[config.mk]
export PLATFORM = asap7
export DESIGN_NAME = sum_tx_sequencer
export DESIGN_NICKNAME = d
export VERILOG_FILES = /design/src/rtl/sum_tx_pkg.sv /design/src/rtl/hex_ascii_enc.sv /design/src/rtl/sum_tx_sequencer.sv
export SDC_FILE = /design/constraint.sdc
export NUM_CORES = 1
export LEC_CHECK = 0
export BUFFER_PORTS_ARGS = -buffer_cell BUFx2_ASAP7_75t_R
export CAP_MARGIN = 30
export CORE_MARGIN = 0.5
export CORE_UTILIZATION = 61
export CORNER = TC
export CTS_CLUSTER_SIZE = 24
export DETAILED_ROUTE_END_ITERATION = 6
export MAX_ROUTING_LAYER = M5
export PLACE_DENSITY = 0.82
export SYNTH_ARGS = -nofsm -noshare
export SYNTH_HDL_FRONTEND = slang
export SYNTH_SLANG_ARGS = --single-unit
[constraint.sdc]
# times in ps, capacitances in fF
create_clock -name clk -period 630 [get_ports clk]
set_input_delay 94.5 -clock clk [delete_from_list [all_inputs] [get_ports clk]]
set_output_delay 94.5 -clock clk [all_outputs]
set_load 2 [all_outputs]
[src/rtl/sum_tx_pkg.sv]
// Shared types and constants for the sum message transmit sequencer.
package sum_tx_pkg;

  typedef enum logic [2:0] {
    IDLE,
    START,
    WAIT_ACK,
    WAIT_DONE,
    GAP
  } state_t;

  localparam logic [7:0] PLUS   = 8'h2B;
  localparam logic [7:0] EQUALS = 8'h3D;
  localparam logic [7:0] CR     = 8'h0D;
  localparam logic [7:0] LF     = 8'h0A;

  localparam int MSG_LEN = 8;
  localparam int IDX_W   = $clog2(MSG_LEN);

  typedef logic [IDX_W-1:0] idx_t;

  localparam idx_t LAST_IDX = idx_t'(MSG_LEN - 1);

endpackage

[src/rtl/hex_ascii_enc.sv]
// Nibble to ASCII hex digit, letter case selected at elaboration.
module hex_ascii_enc #(
  parameter int UPPERCASE = 1
) (
  input  logic [3:0] i_nib,
  output logic [7:0] o_ascii
);

  localparam logic [7:0] ALPHA_BASE = (UPPERCASE != 0) ? 8'h41 : 8'h61;

  // Digits map onto '0'..'9', values 10..15 onto the letter range.
  always_comb begin
    if (i_nib < 4'd10) o_ascii = 8'h30 + {4'h0, i_nib};
    else               o_ascii = ALPHA_BASE + {4'h0, i_nib} - 8'd10;
  end

endmodule

[src/rtl/sum_tx_sequencer.sv]
// Streams "A+B=SS\r\n" to a UART TX via its start/busy handshake,
// with a one-deep pending request buffer and a sticky overrun flag.
module sum_tx_sequencer
  import sum_tx_pkg::*;
#(
  parameter int ACK_TIMEOUT = 15,
  parameter int GAP_CYCLES  = 0,
  parameter int UPPERCASE   = 1
) (
  input  logic       clk,
  input  logic       reset,
  input  logic       send_req,
  input  logic [3:0] op_a,
  input  logic [3:0] op_b,
  input  logic       tx_busy,
  output logic       tx_start,
  output logic [7:0] tx_data,
  output logic       seq_busy,
  output logic       overrun
);

  state_t     r_state;
  logic       r_req_q;
  logic [3:0] r_a, r_b, r_pa, r_pb;
  logic       r_pend;
  idx_t       r_idx;
  logic [7:0] r_cnt;
  logic       r_tx_start;
  logic [7:0] r_tx_data;
  logic       r_seq_busy;
  logic       r_overrun;

  logic       w_edge, w_byte_done, w_last;
  logic [3:0] w_src_a, w_src_b;
  idx_t       w_src_idx;
  logic [4:0] w_sum;
  logic [7:0] w_hex_a, w_hex_b, w_hex_sh, w_hex_sl, w_byte;

  assign w_edge      = send_req & ~r_req_q;
  assign w_last      = (r_idx == LAST_IDX);
  assign w_byte_done = ((r_state == WAIT_ACK) && !tx_busy && (r_cnt == 8'(ACK_TIMEOUT))) ||
                       ((r_state == WAIT_DONE) && !tx_busy);

  // Operands/index the next launched byte will come from, so tx_data can
  // be registered in the same cycle tx_start is.
  always_comb begin
    w_src_a   = r_a;
    w_src_b   = r_b;
    w_src_idx = r_idx;
    if (r_state == IDLE) begin
      w_src_a   = op_a;
      w_src_b   = op_b;
      w_src_idx = '0;
    end else if (w_byte_done) begin
      if (!w_last) begin
        w_src_idx = r_idx + idx_t'(1);
      end else begin
        // A same-cycle edge is the newest request and wins over the buffer.
        w_src_a   = w_edge ? op_a : r_pa;
        w_src_b   = w_edge ? op_b : r_pb;
        w_src_idx = '0;
      end
    end
  end

  assign w_sum = {1'b0, w_src_a} + {1'b0, w_src_b};

  hex_ascii_enc #(.UPPERCASE(UPPERCASE)) u_enc_a  (.i_nib(w_src_a),            .o_ascii(w_hex_a));
  hex_ascii_enc #(.UPPERCASE(UPPERCASE)) u_enc_b  (.i_nib(w_src_b),            .o_ascii(w_hex_b));
  hex_ascii_enc #(.UPPERCASE(UPPERCASE)) u_enc_sh (.i_nib({3'b000, w_sum[4]}), .o_ascii(w_hex_sh));
  hex_ascii_enc #(.UPPERCASE(UPPERCASE)) u_enc_sl (.i_nib(w_sum[3:0]),         .o_ascii(w_hex_sl));

  // Message byte selected by position.
  always_comb begin
    w_byte = LF;
    case (w_src_idx)
      3'd0:    w_byte = w_hex_a;
      3'd1:    w_byte = PLUS;
      3'd2:    w_byte = w_hex_b;
      3'd3:    w_byte = EQUALS;
      3'd4:    w_byte = w_hex_sh;
      3'd5:    w_byte = w_hex_sl;
      3'd6:    w_byte = CR;
      default: w_byte = LF;
    endcase
  end

  // Sequencer FSM: request capture, byte handshake, gap timing, outputs.
  always_ff @(posedge clk or posedge reset) begin
    if (reset) begin
      r_state    <= IDLE;
      r_req_q    <= 1'b1;
      r_a        <= '0;
      r_b        <= '0;
      r_pa       <= '0;
      r_pb       <= '0;
      r_pend     <= 1'b0;
      r_idx      <= '0;
      r_cnt      <= '0;
      r_tx_start <= 1'b0;
      r_tx_data  <= '0;
      r_seq_busy <= 1'b0;
      r_overrun  <= 1'b0;
    end else begin
      r_req_q    <= send_req;
      r_tx_start <= 1'b0;

      // Requests arriving mid-message go to the buffer; last one wins.
      if (w_edge && (r_state != IDLE)) begin
        r_pa   <= op_a;
        r_pb   <= op_b;
        r_pend <= 1'b1;
        if (r_pend) r_overrun <= 1'b1;
      end

      case (r_state)
        IDLE: begin
          if (w_edge) begin
            r_a        <= op_a;
            r_b        <= op_b;
            r_idx      <= '0;
            r_state    <= START;
            r_tx_start <= 1'b1;
            r_tx_data  <= w_byte;
            r_seq_busy <= 1'b1;
          end
        end
        START: begin
          r_state <= WAIT_ACK;
          r_cnt   <= '0;
        end
        WAIT_ACK: begin
          if (tx_busy)           r_state <= WAIT_DONE;
          else if (!w_byte_done) r_cnt   <= r_cnt + 8'd1;
        end
        GAP: begin
          if (r_cnt == 8'(GAP_CYCLES - 1)) begin
            r_state    <= START;
            r_tx_start <= 1'b1;
            r_tx_data  <= w_byte;
          end else begin
            r_cnt <= r_cnt + 8'd1;
          end
        end
        default: ;
      endcase

      if (w_byte_done) begin
        if (!w_last) begin
          r_idx <= w_src_idx;
          if (GAP_CYCLES > 0) begin
            r_state <= GAP;
            r_cnt   <= '0;
          end else begin
            r_state    <= START;
            r_tx_start <= 1'b1;
            r_tx_data  <= w_byte;
          end
        end else if (r_pend || w_edge) begin
          r_a        <= w_src_a;
          r_b        <= w_src_b;
          r_idx      <= '0;
          r_pend     <= 1'b0;
          r_state    <= START;
          r_tx_start <= 1'b1;
          r_tx_data  <= w_byte;
        end else begin
          r_state    <= IDLE;
          r_seq_busy <= 1'b0;
        end
      end
    end
  end

  assign tx_start = r_tx_start;
  assign tx_data  = r_tx_data;
  assign seq_busy = r_seq_busy;
  assign overrun  = r_overrun;

endmodule
==> summary.txt, run 1 <==
Synth warnings: 1
CP startpoint: r_cnt[6]
Post-DRT Antenna Nets: 0
worst-case hold slack: 36.0 ps
fin crit share: 84.3%
total number of vias: 3094
nets@finish: 382
arrival time at the worst endpoint: 565 ps
clk sink count: 42
Hold EP: r_req_q
share of cells above drive strength 1: 29.7%
CTS root buf: BUFx2
global routing usage on M3: 23.1%
Crit Path Max Fanout: 19
Die Y: 9.32 µm
Clk pwr share: 6.9%
M4 usage: 1.93%
Sw Ratio: 45.1%
PortBufs: 22
vias in the first global route: 2812
cts hold-fix bufs: 0
CTS tree: built
critical path capture point type: register
# rows: 30
# resized after CTS: 0
post-layout total power: 534 µW
r2r setup slk: 99 ps
first-pass GRT wire length: 1.27 mm
Critical R2R Capture: tx_data[0]
Final Routed Wirelength: 770 µm
total CTS buffers: 5
Synth cell types: 38
design area: 46.9 µm²
Syn-to-layout area delta: 11.1%
Final Critical Period: 531 ps
core area: 66.9 µm²
final slew viol count: 0
Ant. Diodes: 0
RSZ-0062 raised after global routing: false
Adder-Cell Fraction of Synth Area: 1.10%
min-delay worst type: in2reg
XOR/XNOR share of the synthesized area: 3.42%
Hold Crit Start: send_req
Total GRT Usage: 14.7%
vias per cell: 7.20
top_reg_cell synth: DFFASRHQNx1
Worst Path Required: 664 ps
Syn Inst Count: 310
measured slew at the worst slew-check pin: 168 ps
count leader, synth: DFFASRHQNx1
Worst VDD drop: 0.00298 V
register area share after synthesis: 37.7%
max-capacitance violation count: 0
syn avg cell area: 0.136 µm²
DRC errors left: 0
drt first-iter violations: 79
Worst-Skew Late Latency: 55 ps
largest family of logic cells by synthesized area: compound AO/OA/AOI/OAI gates
most instantiated cells after synthesis: 42 x DFFASRHQNx1, 41 x INVx1, 30 x AO21x1
Avg WL per Cell: 1.79 µm
outcome: completed
WS Path Type: reg2reg
top post-synthesis cells by area: DFFASRHQNx1 38%, AO21x1 6.2%, OA21x2 4.6%, NAND2x1 4.6%, INVx1 4.2%
Die W: 9.32 µm
post-synth top area share: 37.7%
detailed placement HPWL: 581 µm
leakage: 0.0300 µW
post-layout util: 70.1%
Worst Reg-to-Reg Cells: 12
fmax: 1880 MHz
clock skew: 6.78 ps
CTS clk-pin slew, worst paths: 39 ps
DRT Pass-1 Iters: 4
Setup Buffers After CTS: 0
setup TNS: 0 ps
Cell Pwr Density: 11400 mW/mm²
largest net degree at the start of global routing: 24
Starting Density: 63.1%
internal power: 293 µW
H-tree Lvls: 2
M2 usage: 27.1%
sequential power share: 24.9%
Top Ports: 23
Psw: 241 µW
global route hottest layer: M2
RePlAce Congestion: 0.582
Final Setup Violations: 0
Critical R2R Launch: r_cnt[6]
final hold vios: 0
Post-DP Area: 46.3 µm²
compound-gate portion of the synthesized area: 29.0%
area of the die: 86.9 µm²
Yosys reg bits: 42
async set or reset register ratio after synthesis: 100%
Max-Slew Margin vs Limit: 47.5%
area leader, netlist: DFFASRHQNx1
Post-Syn Area: 42.2 µm²
grt total ovfl: 0
startpoint class of the critical path: register
Comb power frac: 68.2%
worst hold stages: 1
maximum clock path buffer count: 2
Simple-Gate Fraction of Synth Area: 21.4%
## worst max path at each step
stage | endpoint | cells past startpoint
after global placement | tx_data[0] | 13
after CTS | tx_data[0] | 12
after floorplan | tx_data[0] | 13
after detailed placement | tx_data[0] | 13
after global routing | tx_data[0] | 12
final | tx_data[0] | 12
## stage by stage
step | worst slack [ps] | cells
after detailed placement | 102 | 422
after floorplan | 144 | 351
after CTS | 104 | 430
final | 98.9 | 430
after global routing | 86.4 | 430
after global placement | 108 | 422
## worst max-delay path, cell delays in order (launching register included)
cell and delay (ps):
DFFASRHQNx1 78, AND4x1 39, AO31x2 53, AOI21x1 48
OA222x2 55, INVx1 25, FAx1 31, XNOR2x2 35
XNOR2x2 39, OR2x2 30, AO21x1 22, OA211x2 32
OAI22x1 15
## layer usage
layer | routed length (µm) | share of wire, % | up-vias
M7 | 0 | 0 | -
M6 | 0 | 0 | 0
M5 | 22 | 2.9 | 0
M4 | 71 | 9.2 | 25
M3 | 396 | 51 | 184
M2 | 280 | 36 | 1719
M1 | - | - | 1166
## final cells by class
class                      count  area (µm²)
clock buffer                   7       0.510
inverter                      41        1.79
tap                           60        1.75
timing repair buffer          25        1.87
clock inverter                 1      0.0729
fill                         367        20.0
sequential                    42        15.9
tie                           42        1.84
multi-input combinational    212        23.2
## power by group through the flow
stage	logic, µW	registers [µW]	clock network, µW
3_3_place_gp	357	135	0
4_1_cts	362	133	37.1
6_report	364	133	36.7
5_1_grt	378	135	38.8
3_5_place_dp	361	136	0
2_1_floorplan	340	127	0
## state kept, by name (all words and copies together) (netlist names)
name	flops
overrun	1
r_a	4
r_b	4
r_cnt	8
r_idx	3
r_pa	4
r_pb	4
r_pend	1
r_req_q	1
r_state	2
seq_busy	1
tx_data	8
tx_start	1
## cell families after synthesis
group / after synthesis
AO/OA/AOI/OAI: 101
AND/OR/NAND/NOR: 99
other: 1
buffers and inverters: 55
adder cells (fa/ha/maj): 3
XOR/XNOR: 9
flip-flops: 42
## cells in the final DEF, fill, tap and decap left out, types with 4 or more instances in the layout
master / instances
NOR2x1: 20
OR2x2: 9
OA211x2: 6
AOI21x1: 4
NAND2x1: 22
AND3x1: 15
OA221x2: 4
OA21x2: 19
OA222x2: 8
AND4x1: 4
AND2x2: 14
INVx1: 41
TIEHIx1: 42
BUFx2: 29
XNOR2x2: 8
OAI21x1: 6
DFFASRHQNx1: 42
AO21x1: 30
OR3x1: 9
AO221x1: 8
AO32x1: 4
Note: power is estimated with default switching activity, not from simulation.
==> inputs of run 2 (changes only) <==
==> constraint.sdc (replaced) <==
# times in ps, capacitances in fF
create_clock -name clk -period 550 [get_ports clk]
set_input_delay 82.5 -clock clk [delete_from_list [all_inputs] [get_ports clk]]
set_output_delay 82.5 -clock clk [all_outputs]
set_load 2 [all_outputs]
==> summary.txt, run 2 (synthesis gave the netlist of run 1 again) <==
wl on M2: 285 µm
total number of vias: 3121
largest net degree at the start of global routing: 24
slowest cell on the critical path: DFFASRHQNx1
DRC errors left: 0
Syn-to-layout area delta: 12.3%
M4 wire length: 69 µm
measured slew at the worst slew-check pin: 201 ps
H-tree Lvls: 2
core area: 66.9 µm²
total CTS buffers: 5
crit-path leading delay family: compound AO/OA/AOI/OAI gates
# rows: 30
crit-path most repeated cell: XNOR2x2
min-delay worst type: in2reg
Post-DRT Antenna Nets: 0
leakage: 0.0308 µW
nets@finish: 386
Critical R2R Launch: r_cnt[6]
Max-Slew Margin vs Limit: 37.1%
post-layout total power: 623 µW
CP startpoint: r_cnt[6]
vias per cell: 7.19
cts hold-fix bufs: 0
Final Routed Wirelength: 786 µm
final hold vios: 0
RePlAce Congestion: 0.577
drt first-iter violations: 97
arrival time at the worst endpoint: 548 ps
startpoint class of the critical path: register
Worst VDD drop: 0.00321 V
Layout Cells excl Fill: 434
final slew viol count: 0
CTS clk-pin slew, worst paths: 41 ps
clk sink count: 42
Post-DP Area: 46.7 µm²
placed cells: 426
Setup Buffers After CTS: 0
PortBufs: 22
largest stage delay on the critical path: 78 ps
first-pass GRT wire length: 1.30 mm
critical path capture point type: register
crit path cell chain: AND4x1 -> AO31x2 -> AOI21x1 -> OA222x2 -> INVx1 -> FAx1 -> XNOR2x2 -> XNOR2x2 -> OR2x2 -> AO21x1 -> OA211x2 -> OAI22x1
Top Ports: 23
Crit Path Max Fanout: 13
vias in the first global route: 2872
maximum clock path buffer count: 2
Die Y: 9.32 µm
clock skew: 6.60 ps
Worst-Skew Late Latency: 57 ps
CTS root buf: BUFx2
Total GRT Usage: 14.9%
DRT Pass-1 Iters: 4
area of the die: 86.9 µm²
CTS tree: built
Hold Crit Start: send_req
Final Critical Period: 513 ps
RSZ-0062 raised after global routing: false
fin crit share: 93.3%
Fillers: 360
Worst Path Required: 585 ps
CP Buf/Inv Count: 1
Final Setup Violations: 0
Starting Density: 63.1%
most frequent cells in the layout: 42 x DFFASRHQNx1, 42 x TIEHIx1, 41 x INVx1
outcome: completed
Die W: 9.32 µm
M3 wire len: 411 µm
share of cells above drive strength 1: 30.5%
max-capacitance violation count: 0
setup TNS: 0 ps
detailed placement HPWL: 594 µm
# resized after CTS: 0
WS Path Type: reg2reg
grt total ovfl: 0
Cell Pwr Density: 13100 mW/mm²
fmax: 1950 MHz
Ant. Diodes: 0
Avg WL per Cell: 1.81 µm
design area: 47.4 µm²
==> run 2: layout make-up <==
type | count | area, µm² | share of cell area, %
sequential | 42 | 15.9 | 33.6
tie | 42 | 1.84 | 3.87
multi-input combinational | 212 | 23.2 | 48.8
tap | 60 | 1.75 | 3.69
timing repair buffer | 29 | 2.22 | 4.67
clock buffer | 7 | 0.642 | 1.35
inverter | 41 | 1.79 | 3.78
clock inverter | 1 | 0.102 | 0.215
==> run 2: through the flow <==
stage | hold WS, ps | util (%) | setup slack (ps)
6_report | 21.9 | 70.9 | 36.8
5_1_grt | 18.7 | 70.9 | 19.1
4_1_cts | 21.7 | 70.9 | 39.0
3_5_place_dp | 57.6 | 69.8 | 37.4
3_3_place_gp | 55.8 | 69.8 | 41.9
2_1_floorplan | 53.8 | - | 76.3
==> run 2: metal layers <==
metal  vias up  track usage, %  share of wire [%]
M1        1174               -                  -
M2        1746            27.6                 36
M3         177            23.4                 52
M4          24            2.07                8.8
M5           0            3.08                2.4
M6           0               -                  0
M7           -               -                  0
==> run 2: power breakdown <==
part           internal, µW  switching [µW]  total (µW)
logic                   201             224         425
registers               125            22.5         148
clock network          19.8            30.0        49.8
==> run 2: final timing paths <==
check                      slack, ps  depth (start not counted)          to
max                               37                         12  tx_data[0]
min                               22                          1     r_req_q
max reg2reg                       37                         12  tx_data[0]
min reg2reg                       55                          1  tx_data[2]
max in group asynchronous        371                          3  tx_data[1]
min in group asynchronous         67                          2    seq_busy
==> inputs of run 3 (changes only) <==
--- a/config.mk
+++ b/config.mk
@@ -13,7 +13,7 @@
 export CTS_CLUSTER_SIZE = 24
 export DETAILED_ROUTE_END_ITERATION = 6
 export MAX_ROUTING_LAYER = M5
-export PLACE_DENSITY = 0.82
+export PLACE_DENSITY_LB_ADDON = 0.05
 export SYNTH_ARGS = -nofsm -noshare
 export SYNTH_HDL_FRONTEND = slang
 export SYNTH_SLANG_ARGS = --single-unit
==> summary.txt, run 3 (synthesis gave the netlist of run 1 again) <==
CTS tree: built
outcome: completed
Cell Pwr Density: 13000 mW/mm²
worst hold stages: 1
design area: 47.3 µm²
min-delay worst type: in2reg
Total GRT Usage: 15.3%
detailed placement HPWL: 602 µm
Setup Buffers After CTS: 0
Worst VDD drop: 0.00364 V
core area: 66.9 µm²
RSZ-0062 raised after global routing: false
Worst Path Required: 584 ps
drt first-iter violations: 50
startpoint class of the critical path: register
max-capacitance violation count: 0
leakage: 0.0305 µW
largest net degree at the start of global routing: 23
final setup margin: 43.0 ps
setup TNS: 0 ps
DRC errors left: 0
largest stage delay on the critical path: 78 ps
crit-path leading delay family: compound AO/OA/AOI/OAI gates
total number of vias: 3189
Starting Density: 63.1%
crit path cell chain: AND4x1 -> AO31x2 -> AOI21x1 -> OA222x2 -> INVx1 -> FAx1 -> XNOR2x2 -> XNOR2x2 -> OR2x2 -> AO21x1 -> OA211x2 -> OAI22x1
Comb power frac: 69.0%
M3 wire len: 407 µm
Die Y: 9.32 µm
WS Path Type: reg2reg
share of cells above drive strength 1: 30.5%
Ant. Diodes: 0
fmax: 1970 MHz
CTS root buf: BUFx2
nets@finish: 386
most frequent cells in the layout: 42 x DFFASRHQNx1, 42 x TIEHIx1, 41 x INVx1
Crit Path Max Fanout: 10
measured slew at the worst slew-check pin: 180 ps
sequential power share: 24.1%
Worst-Skew Late Latency: 56 ps
final hold vios: 0
Avg WL per Cell: 1.84 µm
Final Routed Wirelength: 799 µm
Post-DRT Antenna Nets: 0
first-pass GRT wire length: 1.32 mm
internal power: 340 µW
H-tree Lvls: 2
Die W: 9.32 µm
M4 wire length: 74 µm
Worst Reg-to-Reg Cells: 12
crit-path most repeated cell: XNOR2x2
DRT Pass-1 Iters: 3
maximum clock path buffer count: 2
arrival time at the worst endpoint: 541 ps
final slew viol count: 0
worst slack at placement: 40.4 ps
critical path capture point type: register
placed cells: 426
PortBufs: 22
area of the die: 86.9 µm²
total CTS buffers: 5
wl on M2: 296 µm
Sw Ratio: 44.8%
fin crit share: 92.2%
vias per cell: 7.35
cts hold-fix bufs: 0
Crit path depth: 12
slowest cell on the critical path: DFFASRHQNx1
Layout Cells excl Fill: 434
Max-Slew Margin vs Limit: 43.8%
clk sink count: 42
RePlAce Congestion: 0.594
# rows: 30
# resized after CTS: 0
Clk pwr share: 7.0%
Final Setup Violations: 0
CP Buf/Inv Count: 1
grt total ovfl: 0
clock skew: 7.11 ps
Syn-to-layout area delta: 11.9%
Post-DP Area: 46.7 µm²
Final Critical Period: 507 ps
CTS clk-pin slew, worst paths: 41 ps
vias in the first global route: 2830
worst-case hold slack: 22.2 ps
Top Ports: 23
Psw: 276 µW
run 3: cell count changes in the layout (fill, tap and decap cells not counted):
cell	delta
BUFx10	-1
INVx5	-1
INVx3	+1
BUFx2	+1
run 3: power by group through the flow:
stage	registers [µW]	logic, µW	clock network [µW]
after global routing	150	443	45.7
after CTS	148	423	43.3
final	148	424	42.8
after global placement	150	419	0
after floorplan	146	390	0
after detailed placement	151	422	0
run 3: worst paths after layout:
path	start	to	slack [ps]
max reg2reg	r_cnt[6]	tx_data[0]	43
max	r_cnt[6]	tx_data[0]	43
min reg2reg	overrun	overrun	53
max in group asynchronous	reset	r_req_q	362
min	send_req	r_req_q	22
min in group asynchronous	reset	seq_busy	61
run 3: area by class of cell:
type	count	area [µm²]
multi-input combinational	212	23.2
fill	357	19.7
inverter	41	1.79
tie	42	1.84
sequential	42	15.9
clock buffer	7	0.510
tap	60	1.75
timing repair buffer	29	2.22
clock inverter	1	0.0729
run 3: stage by stage:
| stage | total power, µW | util, % |
|---|---|---|
| 2_1_floorplan | 536 | - |
| 3_3_place_gp | 569 | 69.8 |
| 3_5_place_dp | 573 | 69.8 |
| 4_1_cts | 615 | 70.6 |
| 5_1_grt | 639 | 70.6 |
| 6_report | 615 | 70.6 |
run 3: layer usage:
metal	share of wire [%]	GRT usage (%)
M4	9.3	2.26
M3	51	23.2
M5	2.6	3.08
M2	37	29.0
M7	0	-
M6	0	-
